===== src/rtl/riscv_pkg.sv =====
// Shared definitions for the fetch / decode slice of the core.
//   fetch_state_t : fetch sequencer states
//   imm_type_t    : immediate formats understood by imm_generator
//   NOP_INSTR     : instruction presented before the first fetch completes
//   DEFAULT_RESET_PC : boot address used when no override is given
package riscv_pkg;

    localparam logic [31:0] NOP_INSTR        = 32'h0000_0013;
    localparam logic [31:0] DEFAULT_RESET_PC = 32'h0000_0000;

    typedef enum logic [1:0] {
        BOOT,
        FETCH,
        HOLD,
        TRAP
    } fetch_state_t;

    typedef enum logic [1:0] {
        IMM_J = 2'b00,
        IMM_I = 2'b01,
        IMM_S = 2'b10,
        IMM_B = 2'b11
    } imm_type_t;

endpackage


===== src/rtl/next_pc_calc.sv =====
// Combinational next-PC selection for the fetch stage.
//   pc              : address of the instruction being retired
//   immediate_value : sign-extended immediate from imm_generator
//   rs1_value       : register-file rs1 read data
//   branch_taken    : conditional branch resolved taken
//   jump            : JAL
//   jalr            : JALR (highest priority)
//   next_pc         : address of the following instruction
//   misaligned      : next_pc is not 4-byte aligned
// All arithmetic wraps modulo 2^XLEN.
module next_pc_calc #(
    parameter int unsigned XLEN = 32
) (
    input  logic [XLEN-1:0] pc,
    input  logic [XLEN-1:0] immediate_value,
    input  logic [XLEN-1:0] rs1_value,
    input  logic            branch_taken,
    input  logic            jump,
    input  logic            jalr,
    output logic [XLEN-1:0] next_pc,
    output logic            misaligned
);

    logic [XLEN-1:0] jalr_sum;

    assign jalr_sum = rs1_value + immediate_value;

    always_comb begin
        next_pc = pc + XLEN'(4);
        if (jalr) begin
            // JALR drops bit 0 before alignment is judged; bit 1 still traps.
            next_pc = {jalr_sum[XLEN-1:1], 1'b0};
        end else if (jump || branch_taken) begin
            next_pc = pc + immediate_value;
        end
        misaligned = (next_pc[1:0] != 2'b00);
    end

endmodule


===== src/rtl/fetch_unit.sv =====
// Instruction-fetch stage with a req/ready memory handshake.
//   clk, rst         : clock, asynchronous active-high reset
//   imem_req/addr    : fetch request and byte address (addr == pc)
//   imem_ready/rdata : memory response, sampled only while requesting
//   instruction      : registered instruction word for decode
//   instr_valid      : instruction/pc valid, waiting for instr_accept
//   instr_accept     : core retired the presented instruction
//   pc, pc_plus4     : current instruction address and its link value
//   branch_taken, jump, jalr, immediate_value, rs1_value :
//                      next-PC controls, sampled on an accepted instruction
//   misaligned_err   : sticky trap flag, cleared only by reset
//   fetch_count      : number of accepted instructions (wraps)
module fetch_unit
    import riscv_pkg::*;
#(
    parameter int unsigned     XLEN     = 32,
    parameter logic [XLEN-1:0] RESET_PC = DEFAULT_RESET_PC
) (
    input  logic            clk,
    input  logic            rst,
    output logic            imem_req,
    output logic [XLEN-1:0] imem_addr,
    input  logic            imem_ready,
    input  logic [XLEN-1:0] imem_rdata,
    output logic [XLEN-1:0] instruction,
    output logic            instr_valid,
    input  logic            instr_accept,
    output logic [XLEN-1:0] pc,
    output logic [XLEN-1:0] pc_plus4,
    input  logic            branch_taken,
    input  logic            jump,
    input  logic            jalr,
    input  logic [XLEN-1:0] immediate_value,
    input  logic [XLEN-1:0] rs1_value,
    output logic            misaligned_err,
    output logic [XLEN-1:0] fetch_count
);

    fetch_state_t    state_q;
    fetch_state_t    state_d;
    logic [XLEN-1:0] pc_q;
    logic [XLEN-1:0] instr_q;
    logic [XLEN-1:0] count_q;
    logic [XLEN-1:0] next_pc;
    logic            next_misaligned;
    logic            capture;
    logic            accept;

    next_pc_calc #(
        .XLEN (XLEN)
    ) u_next_pc_calc (
        .pc              (pc_q),
        .immediate_value (immediate_value),
        .rs1_value       (rs1_value),
        .branch_taken    (branch_taken),
        .jump            (jump),
        .jalr            (jalr),
        .next_pc         (next_pc),
        .misaligned      (next_misaligned)
    );

    assign capture = (state_q == FETCH) && imem_ready;
    assign accept  = (state_q == HOLD) && instr_accept;

    always_comb begin
        state_d = state_q;
        case (state_q)
            BOOT:    state_d = FETCH;
            FETCH:   if (imem_ready) state_d = HOLD;
            HOLD:    if (instr_accept) state_d = next_misaligned ? TRAP : FETCH;
            TRAP:    state_d = TRAP;
            default: state_d = BOOT;
        endcase
    end

    // Handshake outputs decode the state register directly, so reset
    // removes them without waiting for a clock edge.
    always_comb begin
        imem_req       = (state_q == FETCH);
        instr_valid    = (state_q == HOLD);
        misaligned_err = (state_q == TRAP);
    end

    always_ff @(posedge clk or posedge rst) begin
        if (rst) begin
            state_q <= BOOT;
            pc_q    <= RESET_PC;
            instr_q <= NOP_INSTR;
            count_q <= '0;
        end else begin
            state_q <= state_d;
            if (capture) begin
                instr_q <= imem_rdata;
            end
            if (accept) begin
                pc_q    <= next_pc;
                count_q <= count_q + XLEN'(1);
            end
        end
    end

    assign imem_addr   = pc_q;
    assign pc          = pc_q;
    assign pc_plus4    = pc_q + XLEN'(4);
    assign instruction = instr_q;
    assign fetch_count = count_q;

endmodule


===== config.mk =====
export PLATFORM = asap7
export DESIGN_NAME = fetch_unit
export DESIGN_NICKNAME = d
export VERILOG_FILES = /design/src/rtl/riscv_pkg.sv /design/src/rtl/next_pc_calc.sv /design/src/rtl/fetch_unit.sv
export SDC_FILE = /design/constraint.sdc
export NUM_CORES = 1
export LEC_CHECK = 0
export BUFFER_PORTS_ARGS = -buffer_cell BUFx4_ASAP7_75t_R
export CAP_MARGIN = 5
export CORE_MARGIN = 2
export CORE_UTILIZATION = 40
export CORNER = TC
export CTS_CLUSTER_DIAMETER = 30
export DETAILED_ROUTE_END_ITERATION = 7
export HOLD_SLACK_MARGIN = 6.0
export PLACE_DENSITY = 0.72
export SETUP_SLACK_MARGIN = 10.0
export SKIP_LAST_GASP = 1
export SLEW_MARGIN = 20
export SYNTH_ARGS = -nofsm -noshare
export SYNTH_HDL_FRONTEND = slang
export SYNTH_HIERARCHICAL = 1
export SYNTH_MINIMUM_KEEP_SIZE = 0
export SYNTH_SLANG_ARGS = --single-unit

===== constraint.sdc =====
# times in ps, capacitances in fF
create_clock -name clk -period 450 [get_ports clk]
set_input_delay 22.5 -clock clk [delete_from_list [all_inputs] [get_ports clk]]
set_output_delay 22.5 -clock clk [all_outputs]
set_load 10 [all_outputs]

* Word-level counts from Yosys, hierarchy flattened
Cells that the tools add are included.
Word-level totals: bits in registers 98, bits of input ports 103, output and inout port bits 163, logic and storage cells 25
Cells by class: add/sub/neg operators 4, equality and inequality tests 5, multiplexer cells 6, reductions and logical operators 6
Operators by type and width (number):
- 32-bit adder | 2
- 32-bit two-way mux | 2
- 32-bit by 1-bit adder with 32-bit output (second input constant) | 1
- 32-bit by 3-bit adder with 32-bit output (second input constant) | 1
- 2-bit case mux with 4 select lines | 1
- 2-bit two-way mux | 3
- 2-bit == test (second input constant) | 2
- 2-bit by 1-bit inequality test with 1-bit output (second input constant) | 2
- 2-bit by 1-bit == test with 1-bit output (second input constant) | 1
- 1-bit logical AND | 2
- 2-bit zero test | 1
- 2-bit AND reduction | 1
- 2-bit nonzero test | 1
- 1-bit logical OR | 1

* Depth between registers and ports, before layout
Gate-level depths: netlist of the first run.
depth after elaboration 7, mapped depth 14, depth with buffers taken out 13

* Modules after synthesis
The synthesis of the first run kept the hierarchy.
Modules (own cells, without submodules):
- next_pc_calc | times used 1, cells an instance 818, area each 90.892 um2
- fetch_unit | times used 1, cells an instance 548, area each 77.172 um2

* Worst setup path after synthesis of the first run
OpenSTA, ideal clock, no wires.
kind register -> register, from register pc_q[2], in the netlist imem_addr[2], to register pc_q[31], in the netlist imem_addr[31], data arrival time 544.7 ps, data required time 431.2 ps, slack -113.5 ps, cell stages (with the launch flop) 14, path buffers 2, period minus slack after synthesis 563.5 ps, path through DFFASRHQNx1 INVx1 BUFx6f AND5x1 AND4x1 BUFx3 AND3x2 AND2x2 AND3x1 AND4x1 AND2x2 AO31x2 OR3x2 OA21x2
On the way: longest elaborated chain between the ends 3, elaborated cells on any way between the ends 4, classes of those cells add/sub: 2; mux: 2
RTL lines:
- start, declared | line fetch_unit.sv:41 | logic [XLEN-1:0] pc_q;
- start signal, assigned | line fetch_unit.sv:96 | pc_q <= next_pc;
- 32-bit by 3-bit adder with 32-bit output or 32-bit adder (tied branches) | line next_pc_calc.sv:29, next_pc_calc.sv:34
- 32-bit two-way mux * | line next_pc_calc.sv:33 | end else if (jump || branch_taken) begin
- 32-bit two-way mux * | line next_pc_calc.sv:30 | if (jalr) begin
- via next_pc[31] | line fetch_unit.sv:44 | logic [XLEN-1:0] next_pc;
The timed path passes the listed nets; every way through them passes the cells marked *. A chain may end at the register's enable or synchronous reset.

* Worst setup path in the final report of the first run
from register pc_q[0], in the netlist imem_addr[0], to register pc_q[16], in the netlist imem_addr[16]
Same word-level chain as after synthesis.

==> results of run 1 <==
state kept, by name, summed over array words and instances, names as in the netlist:
register and flops:
instruction 32, state_q 2, fetch_count 32, imem_addr 32
Yosys cell counts, drive strengths merged, types with 2 or more instances:
cell type / count
AND2: 128
INV: 128
BUF: 119
AO21: 108
XOR2: 108
DFFASRHQN: 98
XNOR2: 89
NAND2: 88
OA21: 74
MAJ: 56
AND3: 55
OR3: 47
OR4: 40
OA211: 26
OR2: 26
AND4: 25
AO221: 22
NOR2: 22
OR5: 19
AOI21: 16
AO31: 10
OAI21: 10
AND5: 9
AO32: 9
AO22: 6
NAND3: 4
NOR3: 4
AO211: 3
AOI211: 3
OA22: 3
AO222: 2
FA: 2
OA33: 2
cell type report:
cell class                 count  area (um^2)
clock buffer                   9       0.9185
clock inverter                 7        1.225
fill                        2077        203.5
inverter                     128        5.832
multi-input combinational   1021        116.7
sequential                    98        37.15
tap                          150        4.374
tie                           98        4.287
timing repair buffer         414        39.29
per-layer routing:
layer / vias to the layer above / global-route usage (%)
M5: 2 / 2.546
M1: 5364 / -
M2: 7553 / 20.35
M3: 899 / 17.08
M4: 154 / 2.556
M7: - / 0
M6: 0 / 0
metrics by stage:
step | TNS, ps | cell area (um^2)
finish | 0 | 209.8
detailed placement | 0 | 200.1
CTS | 0 | 207.7
floorplan | -627.6 | 172.9
global route | 0 | 209.8
global placement | 0 | 200.1
cell families after synthesis:
| family | Yosys count | synth area share [%] |
|---|---|---|
| flip-flops | 98 | 22.10 |
| other | 1 | 0.02603 |
| buffers and inverters | 247 | 8.788 |
| AO/OA/AOI/OAI | 298 | 19.91 |
| XOR/XNOR | 197 | 18.83 |
| AND/OR/NAND/NOR | 467 | 25.72 |
| adder cells (fa/ha/maj) | 58 | 4.615 |
worst max-delay path, cell delays in order, from the launching register on:
cell         delay [ps]
DFFASRHQNx1          71
INVx2                13
AND2x2               23
FAx1                 26
INVx1                17
MAJx2                32
AO32x1               32
AO32x1               36
AO221x2              44
XOR2x2               29
AO21x1               21
XOR2x2               33
AO21x1               18
OA21x2               21
worst max-delay path by stage:
stage / depth (start not counted) / from / slack (ps) / endpoint
after floorplan: 13 / imem_addr[2] / -52 / imem_addr[31]
after global placement: 14 / imem_addr[0] / 14 / imem_addr[30]
after detailed placement: 14 / imem_addr[0] / 11 / imem_addr[30]
after CTS: 6 / imem_addr[2] / 5 / pc_plus4[27]
after global routing: 7 / imem_addr[2] / 4 / pc_plus4[17]
final: 13 / imem_addr[0] / 11 / imem_addr[16]
repair_timing:
action / in CTS / in global routing
hold buffers: 70 / 7
gates resized for setup: 4 / 6
setup endpoints to repair: 14 / 17
setup buffers: 3 / 16
hold endpoints to repair: 68 / 7
cloned: 0 / 1
pin swaps: 9 / 19
power groups by stage:
stage	logic, mW	clock network (mW)	registers [mW]
2_1_floorplan	1.98	0	0.477
3_3_place_gp	2.52	0	0.457
3_5_place_dp	2.52	0	0.460
4_1_cts	2.54	0.157	0.451
5_1_grt	2.65	0.165	0.459
6_report	2.57	0.154	0.452
==> metrics.yaml, run 1 <==
status: "complete, no violations"
dp_cells: 1812
preCtsSetupSlack_ps: 11.01
fp.dieW_um: 24.50
clk_path_buf_depth: 2
startpoint_type: "flip-flop"
ir_drop_uv: 5409
cp.required_ps: 502
power_density_nw_per_um2: 15160
via_per_inst: 7.258
first_global_vias: 12520
synthArstFlopShare_pct: 100.0
finish.utilization_pct: 50.76
r2r_end: "imem_addr[16]"
start_util_pct: 40.66
end_kind: "flip-flop"
drive_gt1_share_pct: 55.10
io_pins: 266
syn-instance-count: 1366
p_int_mw: 1.542
dr_wl_m3_um: 2101
grt_pass1_wl_um: 6744
nNetsFinal: 1875
coreArea_um2: 413.3
drc: 0
setup_viol: 0
grt_use_total_pct: 8.718
p_leak_nw: 165.2
hold_ws_ps: 9.839
r2r_slack_ps: 11
final.setup.worst_slack_ps: 11.41
yosysTopAreaCellShare_pct: 22.10
wl_m4_um: 523
tritoncts: "done"
wire_per_inst_um: 2.367
tightest_slew_ps: 178.4
path_class: "reg -> reg"
p_total_mw: 3.180
wl_um: 4556
drtIter0Drc: 275
dr.pass1.iters: 4
rsz0062_at_grt: "true"
dp_hpwl_um: 3743
fin_crit_ps: 438.6
yosysWarnings: 33
synth_area_leaders: "DFFASRHQNx1 22%, XOR2x2 10%, XNOR2x2 8.1%"
cts_buffers: 9
pwr-share-clk_pct: 4.9
synth.distinct_cells: 43
min_path_type: "in -> async"
skew_ps: 7.641
fin_cells: 1925
gp_congestion: 0.6076
insertion_delay_ps: 71
grt_overflow: 0
cp.arrival_ps: 490
syn_area_per_cell_um2: 0.1230
layout_common_cells: "271 x BUFx4, 127 x AND2x2, 114 x INVx1"
final_hold_viol_count: 0
num_vias: 13970
crit_fanout: 4
clkTransAtPathRegs_ps: 36
syn-cell-area_um2: 168.1
combPwrFrac_pct: 80.9
die_h_um: 24.50
wl_m2_um: 1703
report.final.slew_viol_count: 0
power_frac_seq_pct: 14.2
rows: 75
final_antenna_net_count: 0
grt_max_degree: 65
ys_seq_area_share_pct: 22.10
cap_violations: 0
synth_top_area_cell: "DFFASRHQNx1"
cts.root.buffer_cell: "BUFx4"
cts.sinks: 98
htree_levels: 3
mostFrequentLayoutCell: "BUFx4"
ys_ff_latch: 98
syn2layout_area_growth_pct: 24.84
antennaDiodeCount: 0
die_area_um2: 600.1
max_freq_mhz: 2280
r2r_cells: 13
fin_crit_sh_pct: 97.47
reg2reg_from: "imem_addr[0]"
maxSlewHeadroom_pct: 44.26
io_buffers: 265
ys.flop_type: "DFFASRHQNx1"
p_switching_mw: 1.638
swShare_pct: 51.51
No activity file was read; power rests on OpenSTA's default activity.
==> inputs of run 2 (changes only) <==
Settings changed: CORE_UTILIZATION 40 to 25, PLACE_DENSITY 0.72 to 0.53.
==> metrics.yaml, run 2 (same netlist as run 1, synthesis figures left out) <==
startpoint_type: "flip-flop"  # unchanged
crit_fanout: 6  # was 4
insertion_delay_ps: 60  # was 71 ps
crit_chain: "INVx2 -> BUFx3 -> OA211x2 -> OA22x2 -> AOI211x1 -> OR5x1 -> NAND2x2 -> AO21x1 -> XOR2x2 -> AO221x1 -> OA211x2 -> OA21x2"  # was INVx2 -> AND2x2 -> FAx1 -> INVx1 -> MAJx2 -> AO32x1 -> AO32x1 -> AO221x2 -> XOR2x2 -> AO21x1 -> XOR2x2 -> AO21x1 -> OA21x2
reg2reg_from: "imem_addr[0]"  # unchanged
r2r_slack_ps: 16  # was 11 ps
combPwrFrac_pct: 80.0  # was 80.9%
maxSlewHeadroom_pct: 39.17  # was 44.26%
swShare_pct: 50.95  # was 51.51%
wl_m2_um: 2023  # was 1703 um
cp_num_buf_inv: 2  # unchanged
hp-start: "imem_rdata[26]"
cts_buffers: 9  # unchanged
min_path_type: "in -> reg"  # was in -> async
fin_crit_ps: 433.6  # was 438.6 ps
nFillCells: 3245  # was 2077
critPathMaxStageDelay_ps: 67  # was 71 ps
wl_m4_um: 473  # was 523 um
crit_cells: 12  # was 13
cp.required_ps: 501  # was 502 ps
r2r_cells: 12  # was 13
finish.utilization_pct: 31.89  # was 50.76%
fin_area_um2: 211.6  # was 209.8 um^2
cap_violations: 0  # unchanged
drtIter0Drc: 303  # was 275
dp_hpwl_um: 4347  # was 3743 um
ir_drop_uv: 5200  # was 5409 uV
cts.sinks: 98  # unchanged
mostFrequentLayoutCell: "BUFx4"  # unchanged
p_switching_mw: 1.653  # was 1.638 mW
slowest_stage: "DFFASRHQNx1"  # unchanged
power_frac_seq_pct: 13.9  # was 14.2%
io_buffers: 265  # unchanged
io_pins: 266  # unchanged
tritoncts: "done"  # unchanged
end_kind: "flip-flop"  # unchanged
skew_ps: 5.824  # was 7.641 ps
report.final.slew_viol_count: 0  # unchanged
fin_cells: 1989  # was 1925
clkTransAtPathRegs_ps: 22  # was 36 ps
final_antenna_net_count: 0  # unchanged
fp.dieW_um: 29.93  # was 24.50 um
htree_levels: 3  # unchanged
coreArea_um2: 663.5  # was 413.3 um^2
fin_crit_sh_pct: 96.37  # was 97.47%
p_int_mw: 1.592  # was 1.542 mW
multi_input_area_um2: 116.7  # about the same
syn2layout_area_growth_pct: 25.88  # was 24.84%
drc: 0  # unchanged
max_freq_mhz: 2306  # was 2280 MHz
wl_um: 5198  # was 4556 um
layout_common_cells: "265 x BUFx4, 127 x AND2x2, 113 x INVx1"  # was 271 x BUFx4, 127 x AND2x2, 114 x INVx1
dp_cells: 1909  # was 1812
antennaDiodeCount: 0  # unchanged
dr_wl_m3_um: 2355  # was 2101 um
clk_path_buf_depth: 2  # unchanged
rsz0062_at_grt: "true"  # unchanged
regArea_um2: 37.15  # unchanged
startpoint: "imem_addr[0]"  # unchanged
rows: 95  # was 75
pwr-share-clk_pct: 6.1  # was 4.9%
wire_per_inst_um: 2.613  # was 2.367 um
cp_common_cell: "OA211x2"
place_area_um2: 203.6  # was 200.1 um^2
setup_viol: 0  # unchanged
die_area_um2: 895.6  # was 600.1 um^2
grt_pass1_wl_um: 7589  # was 6744 um
grt_max_degree: 66  # was 65
drive_gt1_share_pct: 54.60  # was 55.10%
cts.root.buffer_cell: "BUFx8"  # was BUFx4
hold_ws_ps: 10.89  # was 9.839 ps
crit_family: "compound AO/OA/AOI/OAI gates"  # unchanged
dr.pass1.iters: 4  # unchanged
path_class: "reg -> reg"  # unchanged
nNetsFinal: 1851  # was 1875
status: "complete, no violations"  # unchanged
critPathCapture: "imem_addr[21]"  # was imem_addr[16]
grt_use_total_pct: 6.715  # was 8.718%
cp.arrival_ps: 485  # was 490 ps
die_h_um: 29.93  # was 24.50 um
start_util_pct: 25.33  # was 40.66%
power_density_nw_per_um2: 15340  # was 15160 nW/um^2
via_per_inst: 7.036  # was 7.258
gp_congestion: 0.5795  # was 0.6076
final_hold_viol_count: 0  # unchanged
tightest_slew_ps: 194.6  # was 178.4 ps
p_leak_nw: 165.0  # was 165.2 nW
grt_overflow: 0  # unchanged
first_global_vias: 12800  # was 12520
num_vias: 14000  # was 13970
r2r_end: "imem_addr[21]"  # was imem_addr[16]
[run 2: cell count changes in the layout (fill, tap and decap cells not counted), sizes merged]
| cell | before | now |
|---|---|---|
| BUF | 423 | 401 |
| INV | 133 | 131 |
[run 2: routing by layer]
metal  track usage [%]  vias to the layer above  part of all wire (%)
M1                   -                     5316                     -
M3               12.86                      764                    45
M7                   0                        -                     0
M6                   0                        0                     0
M5               2.871                        2                   6.6
M4               2.290                      178                   9.1
M2               14.88                     7735                    39
[run 2: worst min-delay path by stage]
| stage | endpoint | slack [ps] | depth (start not counted) |
|---|---|---|---|
| 2_1_floorplan | instruction[0] | 33 | 1 |
| 3_3_place_gp | instruction[9] | 57 | 2 |
| 3_5_place_dp | instruction[10] | 57 | 2 |
| 4_1_cts | instruction[26] | 6 | 3 |
| 5_1_grt | instruction[25] | 7 | 3 |
| 6_report | instruction[26] | 11 | 3 |
[run 2: cell type report]
class	count	share of cell area (%)
clock buffers	11	0.9373
clock inverters	5	0.4411
inverters	128	2.771
multi-input cells	1021	55.18
flip-flops and latches	98	17.56
well taps	238	3.280
tie cells	98	2.026
repair buffers	390	17.80
[run 2: worst register-to-register path: stages (launching register included)]
cell and delay, ps:
DFFASRHQNx1 67, INVx2 14, BUFx3 22, OA211x2 27, OA22x2 28, AOI211x1 36, OR5x1 61, NAND2x2 27
AO21x1 26, XOR2x2 30, AO221x1 28, OA211x2 35, OA21x2 24
[run 2: power by group through the flow]
stage               sequential, mW  combinational, mW  clock [mW]
floorplan                    0.477               1.98           0
global placement             0.457               2.57           0
detailed placement           0.459               2.58           0
CTS                          0.451               2.59       0.202
global route                 0.458               2.69       0.210
finish                       0.451               2.60       0.197
[run 2: timing repair]
item / 4_1_cts / 5_1_grt
pin swaps: 8 / 8
setup endpoints to repair: 10 / 11
endpoints found under the hold margin: 49 / 2
hold buffers: 48 / 2
cloned: 0 / 1
resized for setup: 3 / 6
setup buffers: 2 / 11
[run 2: metrics by stage]
stage               power (mW)  setup slack (ps)  setup TNS (ps)
CTS                      3.244             7.989               0
detailed placement       3.034             7.339               0
floorplan                2.458            -51.76          -627.6
global route             3.357             8.987               0
finish                   3.245             16.35               0
global placement         3.029             11.17               0
